**src/rtl/ssd_pkg.sv**
```systemverilog
`default_nettype none
// ============================================================================
// Module      : ssd_pkg
// Description : Shared types and helpers for the sigma-delta scan sequencer.
//               Holds the scan FSM state encoding, the default ADC word width
//               and a next-set-bit search used by the channel picker.
// Revision    : 1.0 - initial release
// ============================================================================
package ssd_pkg;

  localparam int ADC_WIDTH_DEFAULT = 8;

  // Widest channel mask the picker helper handles.
  localparam int MAX_CH = 16;

  typedef enum logic [2:0] {
    ST_IDLE    = 3'd0,
    ST_SETTLE  = 3'd1,
    ST_DISCARD = 3'd2,
    ST_CAPTURE = 3'd3,
    ST_OUTPUT  = 3'd4
  } state_t;

  // Index of the lowest set bit of mask strictly above idx, or the lowest
  // set bit overall when start is 1. Returns -1 when no such bit exists.
  function automatic int next_set_bit(input logic [MAX_CH-1:0] mask,
                                      input int                idx,
                                      input logic              start);
    int pick;
    pick = -1;
    // Walk downwards so the lowest qualifying bit is the last one written.
    for (int i = MAX_CH - 1; i >= 0; i--) begin
      if (mask[i] && (start || (i > idx))) begin
        pick = i;
      end
    end
    return pick;
  endfunction

endpackage
`default_nettype wire

```
**src/rtl/ssd_chan_pick.sv**
```systemverilog
`default_nettype none
// ============================================================================
// Module      : ssd_chan_pick
// Description : Combinational priority picker over a channel mask.
//               mask     - per-channel enable bits
//               idx      - current channel index
//               start    - 1: return lowest set bit; 0: lowest set bit > idx
//               next_idx - selected channel (0 when none found)
//               found    - a qualifying channel exists
// Revision    : 1.0 - initial release
// ============================================================================
module ssd_chan_pick
  import ssd_pkg::*;
#(
  parameter int NUM_CH  = 4,
  parameter int CH_BITS = 2
) (
  input  logic [NUM_CH-1:0]  mask,
  input  logic [CH_BITS-1:0] idx,
  input  logic               start,
  output logic [CH_BITS-1:0] next_idx,
  output logic               found
);

  int pick;

  always_comb begin
    pick     = next_set_bit(MAX_CH'(mask), int'(idx), start);
    found    = (pick >= 0);
    next_idx = found ? CH_BITS'(pick) : '0;
  end

endmodule
`default_nettype wire

```
**src/rtl/ssd_scan_ctrl.sv**
```systemverilog
`default_nettype none
// ============================================================================
// Module      : ssd_scan_ctrl
// Description : Scan sequencer sharing one sigma-delta ADC core across NUM_CH
//               analog-mux inputs. Per channel: select, hold the ADC in reset
//               while the RC network settles, drop stale averaged samples,
//               capture one word and hand it out on a valid/ready port.
// Ports       : clk, rstn (sync, active low), enable, chan_mask
//               adc_sample_rdy/adc_digital_out  <- ADC core
//               adc_rstn/mux_sel                -> ADC core / analog mux
//               result_valid/ready/chan/data    <-> host side
//               busy, scan_done                 -> status
// Revision    : 1.0 - initial release
// ============================================================================
module ssd_scan_ctrl
  import ssd_pkg::*;
#(
  parameter int NUM_CH          = 4,
  parameter int CH_BITS         = 2,
  parameter int ADC_WIDTH       = ADC_WIDTH_DEFAULT,
  parameter int SETTLE_CYCLES   = 16,
  parameter int DISCARD_SAMPLES = 1
) (
  input  logic                 clk,
  input  logic                 rstn,
  input  logic                 enable,
  input  logic [NUM_CH-1:0]    chan_mask,
  input  logic                 adc_sample_rdy,
  input  logic [ADC_WIDTH-1:0] adc_digital_out,
  output logic                 adc_rstn,
  output logic [CH_BITS-1:0]   mux_sel,
  output logic                 result_valid,
  input  logic                 result_ready,
  output logic [CH_BITS-1:0]   result_chan,
  output logic [ADC_WIDTH-1:0] result_data,
  output logic                 busy,
  output logic                 scan_done
);

  localparam int                  SETTLE_W     = $clog2(SETTLE_CYCLES + 1);
  localparam logic [SETTLE_W-1:0] SETTLE_LAST  = SETTLE_W'(SETTLE_CYCLES - 1);
  localparam logic [3:0]          DISCARD_LAST = 4'(DISCARD_SAMPLES - 1);

  state_t                 state, state_n;
  logic [NUM_CH-1:0]      mask_q, mask_n;
  logic [CH_BITS-1:0]     mux_n, chan_n;
  logic [SETTLE_W-1:0]    settle_cnt, settle_n;
  logic [3:0]             disc_cnt, disc_n;
  logic                   valid_n, done_n, adc_rstn_n;
  logic [ADC_WIDTH-1:0]   data_n;

  logic [CH_BITS-1:0]     next_idx, first_idx;
  logic                   next_found, first_found;

  // Next channel of the running scan (latched mask, strictly above mux_sel).
  ssd_chan_pick #(.NUM_CH(NUM_CH), .CH_BITS(CH_BITS)) u_pick_next (
    .mask     (mask_q),
    .idx      (mux_sel),
    .start    (1'b0),
    .next_idx (next_idx),
    .found    (next_found)
  );

  // First channel of a new scan, taken from the live mask.
  ssd_chan_pick #(.NUM_CH(NUM_CH), .CH_BITS(CH_BITS)) u_pick_first (
    .mask     (chan_mask),
    .idx      ('0),
    .start    (1'b1),
    .next_idx (first_idx),
    .found    (first_found)
  );

  assign busy = (state != ST_IDLE);

  always_comb begin
    state_n  = state;
    mask_n   = mask_q;
    mux_n    = mux_sel;
    settle_n = settle_cnt;
    disc_n   = disc_cnt;
    valid_n  = result_valid;
    chan_n   = result_chan;
    data_n   = result_data;
    done_n   = 1'b0;

    case (state)
      ST_IDLE: begin
        if (enable && first_found) begin
          mask_n   = chan_mask;
          mux_n    = first_idx;
          settle_n = '0;
          state_n  = ST_SETTLE;
        end
      end

      ST_SETTLE: begin
        if (!enable) begin
          state_n = ST_IDLE;
        end else if (settle_cnt == SETTLE_LAST) begin
          disc_n  = '0;
          state_n = (DISCARD_SAMPLES == 0) ? ST_CAPTURE : ST_DISCARD;
        end else begin
          settle_n = settle_cnt + SETTLE_W'(1);
        end
      end

      ST_DISCARD: begin
        if (!enable) begin
          state_n = ST_IDLE;
        end else if (adc_sample_rdy) begin
          // The pulse that completes the discard count is consumed here, so
          // CAPTURE only ever sees strictly later samples.
          disc_n = disc_cnt + 4'd1;
          if (disc_cnt == DISCARD_LAST) begin
            state_n = ST_CAPTURE;
          end
        end
      end

      ST_CAPTURE: begin
        if (!enable) begin
          state_n = ST_IDLE;
        end else if (adc_sample_rdy) begin
          data_n  = adc_digital_out;
          chan_n  = mux_sel;
          valid_n = 1'b1;
          state_n = ST_OUTPUT;
        end
      end

      ST_OUTPUT: begin
        if (result_ready) begin
          valid_n = 1'b0;
          if (!enable) begin
            // Handshake finished; stop here. Only a completed scan reports.
            done_n  = !next_found;
            state_n = ST_IDLE;
          end else if (next_found) begin
            mux_n    = next_idx;
            settle_n = '0;
            state_n  = ST_SETTLE;
          end else begin
            done_n = 1'b1;
            if (first_found) begin
              mask_n   = chan_mask;
              mux_n    = first_idx;
              settle_n = '0;
              state_n  = ST_SETTLE;
            end else begin
              state_n = ST_IDLE;
            end
          end
        end
      end

      default: state_n = ST_IDLE;
    endcase

    // ADC runs only once the mux input has settled; registered so the core
    // reset pin sees a clean level.
    adc_rstn_n = (state_n == ST_DISCARD) || (state_n == ST_CAPTURE) ||
                 (state_n == ST_OUTPUT);
  end

  always_ff @(posedge clk) begin
    if (!rstn) begin
      state        <= ST_IDLE;
      mask_q       <= '0;
      mux_sel      <= '0;
      settle_cnt   <= '0;
      disc_cnt     <= '0;
      adc_rstn     <= 1'b0;
      result_valid <= 1'b0;
      result_chan  <= '0;
      result_data  <= '0;
      scan_done    <= 1'b0;
    end else begin
      state        <= state_n;
      mask_q       <= mask_n;
      mux_sel      <= mux_n;
      settle_cnt   <= settle_n;
      disc_cnt     <= disc_n;
      adc_rstn     <= adc_rstn_n;
      result_valid <= valid_n;
      result_chan  <= chan_n;
      result_data  <= data_n;
      scan_done    <= done_n;
    end
  end

endmodule
`default_nettype wire

```
**config.mk**
```make
export PLATFORM = ihp-sg13g2
export DESIGN_NAME = ssd_scan_ctrl
export DESIGN_NICKNAME = d
export VERILOG_FILES = /design/src/rtl/ssd_pkg.sv /design/src/rtl/ssd_chan_pick.sv /design/src/rtl/ssd_scan_ctrl.sv
export SDC_FILE = /design/constraint.sdc
export NUM_CORES = 1
export LEC_CHECK = 0
export ABC_AREA = 1
export BUFFER_PORTS_ARGS = -buffer_cell sg13g2_buf_2
export CAP_MARGIN = 0
export CORE_AREA = 22 22 117 120
export DETAILED_ROUTE_END_ITERATION = 7
export DIE_AREA = 0 0 139 142
export PLACE_DENSITY_LB_ADDON = 0.12
export SETUP_SLACK_MARGIN = 0.05
export SLEW_MARGIN = 20
export SYNTH_ARGS = -nofsm -noshare
export SYNTH_HDL_FRONTEND = slang
export SYNTH_SLANG_ARGS = --single-unit
```
**constraint.sdc**
```tcl
create_clock -name clk -period 1.3 [get_ports clk]
set_input_delay 0.13 -clock clk [delete_from_list [all_inputs] [get_ports clk]]
set_output_delay 0.13 -clock clk [all_outputs]
set_load 0.005 [all_outputs]
```
Word-level counts from Yosys, hierarchy flattened
Index checks and enable logic that the tools add are counted.

Flip-flop bits (word level): 31. Input bits: 17. Output and inout bits: 16. Word-level logic and storage cells: 111.

Add/sub/neg operators: 2. Magnitude comparators: 5. Equal/unequal tests: 21. Mux-type cells: 52. Reductions and logical operators: 21.

Operator list (number): 2-to-1 mux 32 bit (7); greater-or-equal comparator 32 x 1 -> 1 bit, second input constant (2); 2-to-1 mux 4 bit (9); 2-to-1 mux 5 bit (7); 2-to-1 mux 3 bit (9); != test 2 bit, second input constant (12); one-hot mux 4 bit (2 select lines) (2); one-hot mux 3 bit (5 select lines) (1); one-hot mux 5 bit (3 select lines) (1); equality test 3 x 2 -> 1 bit, second input constant (4); 2-to-1 mux 2 bit (6); AND reduction 5 bit (2); 2-to-1 mux 1 bit (8); AND reduction 7 bit (1); equality test 3 bit, second input constant (2); AND reduction 3 bit (2); AND reduction 6 bit (1); nonzero test 2 bit (3); nonzero test 3 bit (2); adder 5 x 1 -> 5 bit, second input constant (1); equality test 5 x 4 -> 1 bit, second input constant (1); adder 4 x 1 -> 4 bit, second input constant (1); > comparator 2 bit, first input constant (2); logical AND 1 bit (4); other kinds (10) (11).

Longest topological paths before layout
Gate-level depths: netlist of the first run.

Depth in word-level cells: 13. Gate-level depth with buffers: 11. Gate-level depth less buffers: 11.

Hierarchy
From an unflattened synthesis of the first run, not the netlist that was laid out.

Cells, all modules: 241. Area total of the unflattened synthesis: 3295.0 um2.

By module, submodules not included: ssd_scan_ctrl (instances 1, cells each 211, area each 3026.4 um2, sequential area each 1518.7 um2); ssd_chan_pick (instances 2, cells each 15, area each 134.3 um2, sequential area each 0.0 um2).

Worst setup path after synthesis of the first run
No wires, ideal clock.

Path type: flip-flop to flip-flop. From: reg state[0]. To: reg disc_cnt[0]. Setup time: 121 ps. Arrival time: 891 ps. Data required time: 1179 ps. Path slack: 287 ps. Stages on the path, launching flop included: 8. Path buffers: 0. Clock period less this slack: 1013 ps. Cell sequence: dfrbpq_1 > inv_4 > nor3_2 > nand2_2 > a22oi_1 > nand2_2 > xor2_1 > nor2_1.

Longest elaborated chain between the ends: 3. Elaborated cells on any way between the ends: 9. Classes of those cells: eq/ne (6); mux (1); reduce/logical (2).

RTL lines: from (decl) (line ssd_scan_ctrl.sv:44) `state_t state, state_n;`; from (signal assigned) (line ssd_scan_ctrl.sv:178) `state <= state_n;`; equality test 3 x 1 -> 1 bit or equality test 3 x 2 -> 1 bit (tied branches) (line ssd_scan_ctrl.sv:86) `case (state)`; != test 2 bit (no line) or nonzero test 2 bit (tied branches); AND reduction 5 bit (no line); to (signal assigned) (line ssd_scan_ctrl.sv:182) `disc_cnt <= disc_n;`; to (decl) (line ssd_scan_ctrl.sv:48) `logic [3:0] disc_cnt, disc_n;`.

Parallel ways exist; a longest one is shown, timed or not. A chain may end at the register's enable or synchronous reset.

Worst setup path after layout of the first run
From: reg state[0]. To: reg mask_q[2].

Longest elaborated chain between the ends: 3. Elaborated cells on any way between the ends: 10. Classes of those cells: eq/ne (6); mux (1); reduce/logical (3).

RTL lines: equality test 3 bit or logical NOT 3 bit (tied branches) (line ssd_scan_ctrl.sv:86); != test 2 bit (no line) or nonzero test 2 bit (tied branches); AND reduction 6 bit (no line); to (signal assigned) (line ssd_scan_ctrl.sv:179) `mask_q <= mask_n;`; to (decl) (line ssd_scan_ctrl.sv:45) `logic [NUM_CH-1:0] mask_q, mask_n;`.

Parallel ways exist; a longest one is shown, timed or not.

==> results_dict.tcl, run 1 <==
set metrics [dict create \
    fin_skew_ns 0.00517 \
    muxShareOfSynthArea 0 \
    num_vias 1476 \
    ant_nets 0 \
    yosysUniqueCellTypes 23 \
    wirelength_um 5560 \
    gr-usage-metal3 0.0727 \
    fin_crit_sh 0.845 \
    post-route-drc-count 0 \
    crit_top_cell "nor2_1" \
    path_clk_slew_ns 0.04 \
    dp_hpwl_um 4530 \
    worst_pin_slew_ns 0.180 \
    maxCapViolations 0 \
    hold_path.class "in2reg" \
    cp_slowest_cell "dfrbpq_1" \
    grt_pass1_vias 1631 \
    antenna_found_initial 0 \
    cts-root-buf "buf_4" \
    grt_pass1_wl_um 9120 \
    ios 33 \
    cts_made_buffers 9 \
    first_pass_iters 4 \
    required_ns 1.39 \
    clock-sinks 30 \
    setup_viol 0 \
    h-tree-depth 3 \
    fillers 602 \
    hold_end "result_data[4]$_SDFFE_PN0P_" \
    grt_use_metal2 0.101 \
    portBuffers 32 \
    relSlewSlack 0.928 \
    cts_buffer_depth 2 \
    synthFlopType "dfrbpq_1" \
    grt_usage 0.0424 \
    cp_max_fo 4 \
    grt_overflow 0 \
    synth_comb_area_leader "simple AND/OR/NAND/NOR gates" \
    arrival_ns 1.18 \
    ir_drop_mv 6.05 \
    post-route-min-period_ns 1.10 \
    r2r_setup_slack_ns 0.20 \
    row_count 25 \
    critPathTopFamily "simple AND/OR/NAND/NOR gates" \
    initial_core_util 0.341 \
    ys_ff_latch 30 \
    path_class "reg2reg" \
    yosysSeqAreaShare 0.483 \
    layout-drive-gt1-share 0.177 \
    syn_area_um2 3040 \
    dieArea_um2 19700 \
    gp_congestion 0.516 \
    finish.instance_area_um2 3710 \
    fin_tns_setup_ns 0 \
    fmax_ghz 0.911 \
    routed_via_density 4.84 \
    layout_commonest_cell "inv_1" \
    rsz0062_at_grt "no" \
    grt_max_degree 9 \
    outcome "finished clean" \
    rr_worst_depth 8 \
    cp-end-kind "flop" \
    critPathMaxStageDelay_ns 0.24 \
    ys.warnings.count 1 \
    synthXorXnorAreaFrac 0.00477 \
    nets 322 \
    coreArea_um2 8940 \
    cp_cell_sequence "nor2_1 -> nand2_1 -> nor2_1 -> nor4_1 -> nand2_1 -> inv_1 -> nor2_1 -> nor3_1" \
    top_usage_layer "Metal2" \
    r2r-start "state[0]$_SDFF_PN0_" \
    antenna_cells 0 \
    p_per_area_nw_per_um2 520 \
    cp-start-kind "flop" \
    yosys.area_share.simple 0.292 \
    clkLatencyLatePin_ns 0.22 \
    synth-compound-area-share 0.129 \
    chipHeight_um 142 \
    synthCells 230 \
    whs_path_depth 3 \
    cts-hold-fix-buffers 0 \
    cts_tree "done" \
    wl_per_cell_um 18.2 \
    reg2reg_to "mask_q[2]$_SDFFE_PN0P_" \
    fanout_violations 0 \
    avgSynthCellArea_um2 13.2 \
    p_leak_nw 332 \
    hold_violations 0 \
    finalMaxSlewViolations 0 \
    hold_path_startpoint "adc_digital_out[4]" \
    critPathBufInv 1 \
    die_x_um 139 \
    final_cell_mix "inv_1, nor2_1, nand2_1" \
    grt.metal4_usage 0 \
    n_tap_cell 0 \
    area_growth_pct 21.9 \
    place_area_um2 3560 \
    initialDrtViolationCount 39 \
]
-- per-stage QoR --
stage / hold slack, ns / util / cells / power [W] / setup WS [ns]
floorplan: 0.229 / - / 259 / 0.00140 / 0.287
CTS: 0.0581 / 0.414 / 304 / 0.00196 / 0.124
detailed placement: 0.295 / 0.398 / 293 / 0.00145 / 0.136
finish: 0.0669 / 0.415 / 305 / 0.00193 / 0.202
global route: 0.0417 / 0.415 / 305 / 0.00202 / 0.0554
global placement: 0.290 / 0.398 / 293 / 0.00146 / 0.104
-- sequential cells by signal, summed over array words and instances, names as in the netlist --
register,count
result_data,8
settle_cnt,5
disc_cnt,4
mask_q,3
state,3
mux_sel,2
result_chan,2
adc_rstn,1
result_valid,1
scan_done,1
-- Yosys cell counts, types with 3 or more instances --
cell,count,area (um^2)
dfrbpq_1,30,1470
inv_1,39,212
o21ai_1,18,163
nor2_1,39,283
nand2b_1,3,27.2
buf_1,3,21.8
a21oi_1,20,181
nand2_2,4,43.5
nand2_1,37,269
nand3_1,11,99.8
nor3_1,9,81.6
-- cell families (layout without fill, tap and decap cells) --
kind of cell,after synthesis,count (layout)
flops,30,30
compound gates,42,42
other cells,1,30
simple gates,110,110
xor+xnor,1,1
buf+inv,46,92
-- worst reg2reg max path, stage delays in order, from the launching register on --
cell and delay [ns]:
dfrbpq_1 0.24, nor2_1 0.09, nand2_1 0.07, nor2_1 0.06, nor4_1 0.17, nand2_1 0.12
inv_1 0.07, nor2_1 0.04, nor3_1 0.10
-- repair_timing --
item	CTS	global route
hold endpoints to repair	0	0
gates resized for setup	0	1
setup buffers	0	1
endpoints found under the setup margin	0	12
-- routing by layer --
layer | routed length (um) | vias to the layer above
Metal2 | 2870 | 609
Metal3 | 2680 | 2
Metal4 | 10 | 0
Metal5 | 0 | -
Metal1 | - | 865
-- report_power, final --
part	total, W	switching (W)	internal [W]
logic	0.000146	0.0000891	0.0000571
clock network	0.000491	0.000234	0.000257
registers	0.00129	0.0000139	0.00128
total	0.00193	0.000337	0.00159
-- worst max-delay path by stage --
| stage | endpoint | cells past startpoint | startpoint | slack (ns) |
|---|---|---|---|---|
| after global placement | result_chan[0]$_SDFFE_PN0P_ | 9 | state[1]$_SDFF_PN0_ | 0.10 |
| final | mask_q[2]$_SDFFE_PN0P_ | 8 | state[0]$_SDFF_PN0_ | 0.20 |
| after CTS | result_data[1]$_SDFFE_PN0P_ | 9 | state[1]$_SDFF_PN0_ | 0.12 |
| after floorplan | disc_cnt[0]$_SDFFE_PN0P_ | 7 | state[0]$_SDFF_PN0_ | 0.29 |
| after detailed placement | result_data[4]$_SDFFE_PN0P_ | 9 | state[1]$_SDFF_PN0_ | 0.14 |
| after global routing | result_data[6]$_SDFFE_PN0P_ | 9 | state[1]$_SDFF_PN0_ | 0.06 |
-- area by class of cell --
class | count | area (um^2) | share of cell area
clock inverter | 2 | 10.9 | 0.00293
timing repair buffer | 40 | 352 | 0.0948
sequential | 30 | 1470 | 0.396
multi-input combinational | 153 | 1300 | 0.350
inverter | 41 | 230 | 0.0621
tie | 30 | 218 | 0.0587
clock buffer | 9 | 131 | 0.0352
Note: power is estimated with default switching activity, not from simulation.
==> run 2: changes to the inputs <==
==> constraint.sdc (replaced) <==
create_clock -name clk -period 1 [get_ports clk]
set_input_delay 0.1 -clock clk [delete_from_list [all_inputs] [get_ports clk]]
set_output_delay 0.1 -clock clk [all_outputs]
set_load 0.005 [all_outputs]
==> run 2 against run 1 <==
The run now ends with negative setup slack unresolved. Non-clock buffer count rose by 64. Cell area rose by 22%. Power grew 38%. Largest power group unchanged. Clock skew grew 0.0040 ns. Critical path depth increased by 1. Core utilization increased by 9.1 points. Sequential cell count stayed put. Worst setup slack lost 0.24 ns. Die area unchanged. First-iteration DRC count grew to 2.6 times the previous value. Critical endpoint is now settle_cnt[4]$_SDFFE_PN0P_. Wire length is 15% higher. Clock power increased by 44%.
==> results_dict.tcl, run 2 (synthesized netlist as in run 1, its figures left out) <==
set metrics [dict create \
    reg_top3 "result_data: 8 flops, settle_cnt: 5 flops, disc_cnt: 4 flops" \
    initial_core_util 0.341 \
    finish.instance_area_um2 4520 \
    grt_max_degree 9 \
    die_x_um 139 \
    grt_pass1_vias 1694 \
    grt_pass1_wl_um 9960 \
    h-tree-depth 3 \
    first_pass_iters 4 \
    internal_power_w 0.00218 \
    layout-drive-gt1-share 0.332 \
    p_per_area_nw_per_um2 591 \
    power_frac_comb 0.105 \
    finalNonFillerCells 374 \
    cts_tree "done" \
    largest_reg_flops 8 \
    clkPwrFrac 0.264 \
    initialDrtViolationCount 103 \
    hold_path.class "in2reg" \
    fin_ws_ns -0.0351 \
    arrival_ns 1.14 \
    wl_per_cell_um 17.1 \
    gp_congestion 0.494 \
    cp-start-kind "flop" \
    antenna_found_initial 0 \
    clkLatencyLatePin_ns 0.22 \
    area_growth_pct 48.6 \
    grt_usage 0.0466 \
    cp_cell_sequence "buf_1 -> nor3_2 -> buf_2 -> nand2_2 -> a21oi_2 -> buf_2 -> nand3_1 -> nand2_1 -> nor2_2" \
    fanout_violations 0 \
    grt_overflow 0 \
    relSlewSlack 0.924 \
    place_area_um2 3940 \
    chipHeight_um 142 \
    hold_violations 0 \
    regMostFlops "result_data" \
    cp_max_fo 3 \
    coreArea_um2 8940 \
    cts_made_buffers 9 \
    cts-hold-fix-buffers 0 \
    total_power_w 0.00267 \
    cp-end-kind "flop" \
    fin_tns_setup_ns -0.211 \
    place_inst 340 \
    p_sw_w 0.000489 \
    row_count 25 \
    seqPwrFrac 0.631 \
    fin_crit_sh 1.04 \
    finalMaxSlewViolations 0 \
    num_vias 1688 \
    sw_frac_of_total 0.183 \
    cp_slowest_cell "dfrbpq_2" \
    critPathBufInv 3 \
    maxCapViolations 0 \
    post-route-min-period_ns 1.04 \
    layout_commonest_cell "buf_1" \
    outcome "complete, but fails checks" \
    setup_viol 9 \
    nets 386 \
    required_ns 1.10 \
    rsz0062_at_grt "yes" \
    cts_buffer_depth 2 \
    dieArea_um2 19700 \
    crit_top_cell "buf_2" \
    critPathTopFamily "simple AND/OR/NAND/NOR gates" \
    path_clk_slew_ns 0.04 \
    fillers 581 \
    ir_drop_mv 5.90 \
    final_cell_mix "buf_1, buf_2, inv_1" \
    wirelength_um 6380 \
    n_tap_cell 0 \
    path_class "reg2reg" \
    portBuffers 32 \
    fmax_ghz 0.966 \
    critPathMaxStageDelay_ns 0.21 \
    p_leak_nw 288 \
    failed_checks "negative setup slack" \
    worst_pin_slew_ns 0.191 \
    cts-root-buf "buf_4" \
    dp_hpwl_um 4760 \
    post-route-drc-count 0 \
    ios 33 \
    clock-sinks 30 \
    pre_cts_slack_ns -0.124 \
    ant_nets 0 \
    fin_skew_ns 0.00920 \
    routed_via_density 4.51 \
    antenna_cells 0 \
]
[run 2: cell count changes in the layout (fill, tap and decap cells not counted), moves of 6 or more]
| cell | before | now |
|---|---|---|
| inv_1 | 41 | 35 |
| nor2_1 | 38 | 23 |
| nand2_1 | 37 | 20 |
| dfrbpq_1 | 30 | 24 |
| nand2_2 | 4 | 21 |
| nor2_2 | 1 | 16 |
| buf_1 | 6 | 61 |
| dfrbpq_2 | 0 | 6 |
| buf_2 | 34 | 44 |
[run 2: worst paths after layout]
kind	cells after the start	end	start	slack, ns
worst max-delay path	9	settle_cnt[4]$_SDFFE_PN0P_	state[1]$_SDFF_PN0_	-0.04
worst min-delay path	3	result_data[3]$_SDFFE_PN0P_	adc_digital_out[3]	0.04
worst max register to register	9	settle_cnt[4]$_SDFFE_PN0P_	state[1]$_SDFF_PN0_	-0.04
worst min register to register	2	disc_cnt[1]$_SDFFE_PN0P_	disc_cnt[1]$_SDFFE_PN0P_	0.31
[run 2: worst register-to-register path: stages, from the launching register on]
cell	delay, ns
dfrbpq_2	0.21
buf_1	0.08
nor3_2	0.12
buf_2	0.11
nand2_2	0.05
a21oi_2	0.09
buf_2	0.11
nand3_1	0.07
nand2_1	0.05
nor2_2	0.03
[run 2: layout make-up]
class	count	area, um^2	area share
Timing Repair Buffer	104	900	0.199
Clock buffer	14	167	0.0369
Multi-Input combinational cell	153	1500	0.331
Inverter	41	249	0.0550
Tie cell	30	218	0.0481
Sequential cell	30	1480	0.327
Clock inverter	2	10.9	0.00241
[run 2: metrics by stage]
| stage | util | hold WS, ns |
|---|---|---|
| after CTS | 0.484 | 0.0229 |
| after floorplan | - | 0.199 |
| final | 0.506 | 0.0377 |
| after global placement | 0.441 | 0.265 |
| after global routing | 0.506 | 0.0243 |
| after detailed placement | 0.441 | 0.267 |
[run 2: metal layers]
layer   up-vias  GRT usage  routed length (um)
Metal5        -          0                   0
Metal3       22     0.0630                2350
Metal2      666      0.133                3900
Metal4        0          0                 129
Metal1     1000          -                   -
[run 2: power groups by stage]
stage / Clock (W) / Sequential, W / Combinational [W]
final: 0.000706 / 0.00169 / 0.000281
after global routing: 0.000793 / 0.00169 / 0.000314
after CTS: 0.000733 / 0.00169 / 0.000252
after detailed placement: 0 / 0.00170 / 0.000237
after global placement: 0 / 0.00170 / 0.000238
after floorplan: 0 / 0.00170 / 0.000132
[run 2: timing repair]
| action | 4_1_cts | 5_1_grt |
|---|---|---|
| hold endpoints to repair | 0 | 0 |
| pin swaps | 11 | 25 |
| setup buffers | 12 | 8 |
| setup endpoints to repair | 29 | 28 |
| gates resized for setup | 32 | 35 |
==> run 3: changes to the inputs <==
--- a/config.mk
+++ b/config.mk
@@ -8,9 +8,9 @@
 export ABC_AREA = 1
 export BUFFER_PORTS_ARGS = -buffer_cell sg13g2_buf_2
 export CAP_MARGIN = 0
-export CORE_AREA = 22 22 117 120
+export CORE_AREA = 22 22 105 108
 export DETAILED_ROUTE_END_ITERATION = 7
-export DIE_AREA = 0 0 139 142
+export DIE_AREA = 0 0 127 130
 export PLACE_DENSITY_LB_ADDON = 0.12
 export SETUP_SLACK_MARGIN = 0.05
 export SLEW_MARGIN = 20
==> run 3 against run 2 <==
The run still ends with negative setup slack unresolved. Worst setup slack improved by 0.0061 ns. Hold slack improved by 0.0095 ns. Register-to-register slack barely moved. Power fell by 0.10%. Maximum frequency rose by 0.59%.
==> results_dict.tcl, run 3 (synthesized netlist as in run 1, its figures left out) <==
set metrics [dict create \
    die_x_um 127 \
    p_per_area_nw_per_um2 585 \
    p_leak_nw 170 \
    wl_per_cell_um 17.1 \
    dp_hpwl_um 4440 \
    clock-sinks 30 \
    fin_ws_ns -0.0290 \
    hold_violations 0 \
    regMostFlops "result_data" \
    cp-end-kind "flop" \
    n_tap_cell 0 \
    antenna_found_initial 0 \
    internal_power_w 0.00218 \
    finalMaxSlewViolations 0 \
    grt_usage 0.0532 \
    hold_path.class "in2reg" \
    antenna_cells 0 \
    ir_drop_mv 8.89 \
    metal2Wirelength_um 3790 \
    grt_pass1_vias 1727 \
    layout_commonest_cell "buf_1" \
    area_growth_pct 50.1 \
    gp_congestion 0.489 \
    num_vias 1735 \
    cts_made_buffers 9 \
    grt_max_degree 9 \
    seqPwrFrac 0.632 \
    chipHeight_um 130 \
    nets 378 \
    clkPwrFrac 0.264 \
    outcome "complete, but fails checks" \
    coreArea_um2 6870 \
    fmax_ghz 0.972 \
    finish.instance_area_um2 4570 \
    setup_viol 4 \
    fin_crit_sh 1.03 \
    fin_skew_ns 0.00660 \
    maxCapViolations 0 \
    sw_frac_of_total 0.183 \
    fanout_violations 0 \
    layout-drive-gt1-share 0.366 \
    arrival_ns 1.12 \
    required_ns 1.09 \
    power_frac_comb 0.104 \
    worst_pin_slew_ns 0.217 \
    p_sw_w 0.000488 \
    grt_overflow 0 \
    cts_buffer_depth 2 \
    dieArea_um2 16500 \
    h-tree-depth 3 \
    rsz0062_at_grt "yes" \
    cp-start-kind "flop" \
    failed_checks "negative setup slack" \
    initialDrtViolationCount 73 \
    cts_tree "done" \
    first_pass_iters 4 \
    dr_wl_metal4_um 227 \
    initial_core_util 0.443 \
    cp_max_fo 6 \
    place_inst 327 \
    finalNonFillerCells 366 \
    largest_reg_flops 8 \
    row_count 22 \
    final_cell_mix "buf_1, buf_2, inv_1" \
    relSlewSlack 0.913 \
    ant_nets 0 \
    route.metal3.wl_um 2250 \
    ios 33 \
    path_clk_slew_ns 0.04 \
    wirelength_um 6270 \
    grt_pass1_wl_um 9910 \
    routed.top_layer "Metal4" \
    portBuffers 32 \
    place_area_um2 3880 \
    cts-hold-fix-buffers 0 \
    path_class "reg2reg" \
    reg_top3 "result_data: 8 flops, settle_cnt: 5 flops, disc_cnt: 4 flops" \
    cts-root-buf "buf_4" \
    post-route-drc-count 0 \
    clkLatencyLatePin_ns 0.22 \
    routed_via_density 4.74 \
    post-route-min-period_ns 1.03 \
    fin_util 0.665 \
]
[run 3: changes by cell type in the layout (fill, tap and decap cells not counted), moves of 2 or more]
cell and delta:
inv_2 +2, nand2_1 -3, buf_8 +3, buf_2 -2, inv_1 -3, buf_1 -11
nand2_2 +3
[run 3: final timing paths]
check / slack, ns / start / cells after the start / to
worst max-delay path: -0.03 / state[0]$_SDFF_PN0_ / 8 / disc_cnt[2]$_SDFFE_PN0P_
worst max register to register: -0.03 / state[0]$_SDFF_PN0_ / 8 / disc_cnt[2]$_SDFFE_PN0P_
worst min register to register: 0.30 / settle_cnt[4]$_SDFFE_PN0P_ / 2 / settle_cnt[4]$_SDFFE_PN0P_
worst min-delay path: 0.05 / adc_digital_out[2] / 3 / result_data[2]$_SDFFE_PN0P_
[run 3: per-layer routing]
| layer | track usage | up-vias |
|---|---|---|
| Metal5 | 0 | - |
| Metal4 | 0 | 0 |
| Metal3 | 0.0718 | 35 |
| Metal2 | 0.150 | 716 |
| Metal1 | - | 984 |
[run 3: cell type report]
class | count | area [um^2]
clock buffer | 14 | 167
clock inverter | 2 | 10.9
fill | 366 | 2300
inverter | 41 | 258
multi-input combinational | 153 | 1500
sequential | 30 | 1480
tie | 30 | 218
timing repair buffer | 96 | 933
[run 3: worst max-delay path: stages, from the launching register on]
cell and delay [ns]:
dfrbpq_2 0.21, buf_2 0.09, nor3_2 0.12, buf_2 0.11, a22oi_1 0.08, nand2_2 0.09, buf_1 0.09, nand2_1 0.05
a21oi_1 0.07
[run 3: per-stage QoR]
step	hold WS, ns	setup TNS, ns	setup WS, ns	power (W)
global placement	0.264	-0.297	-0.0409	0.00192
detailed placement	0.265	-0.686	-0.0600	0.00192
finish	0.0472	-0.0693	-0.0290	0.00267
global route	0.0281	-1.21	-0.0952	0.00278
CTS	0.0354	-0.0118	-0.0103	0.00266
floorplan	0.199	-0.00605	-0.00234	0.00183
[run 3: what timing repair did]
action | 4_1_cts | 5_1_grt
setup buffers | 17 | 10
resized for setup | 38 | 40
endpoints found under the setup margin | 28 | 29
pin swaps | 20 | 31
[run 3: power by group through the flow]
stage               clock network (W)  registers [W]  logic [W]
CTS                          0.000726        0.00169   0.000246
floorplan                           0        0.00170   0.000132
detailed placement                  0        0.00170   0.000218
global placement                    0        0.00170   0.000218
finish                       0.000705        0.00169   0.000279
global route                 0.000783        0.00169   0.000310
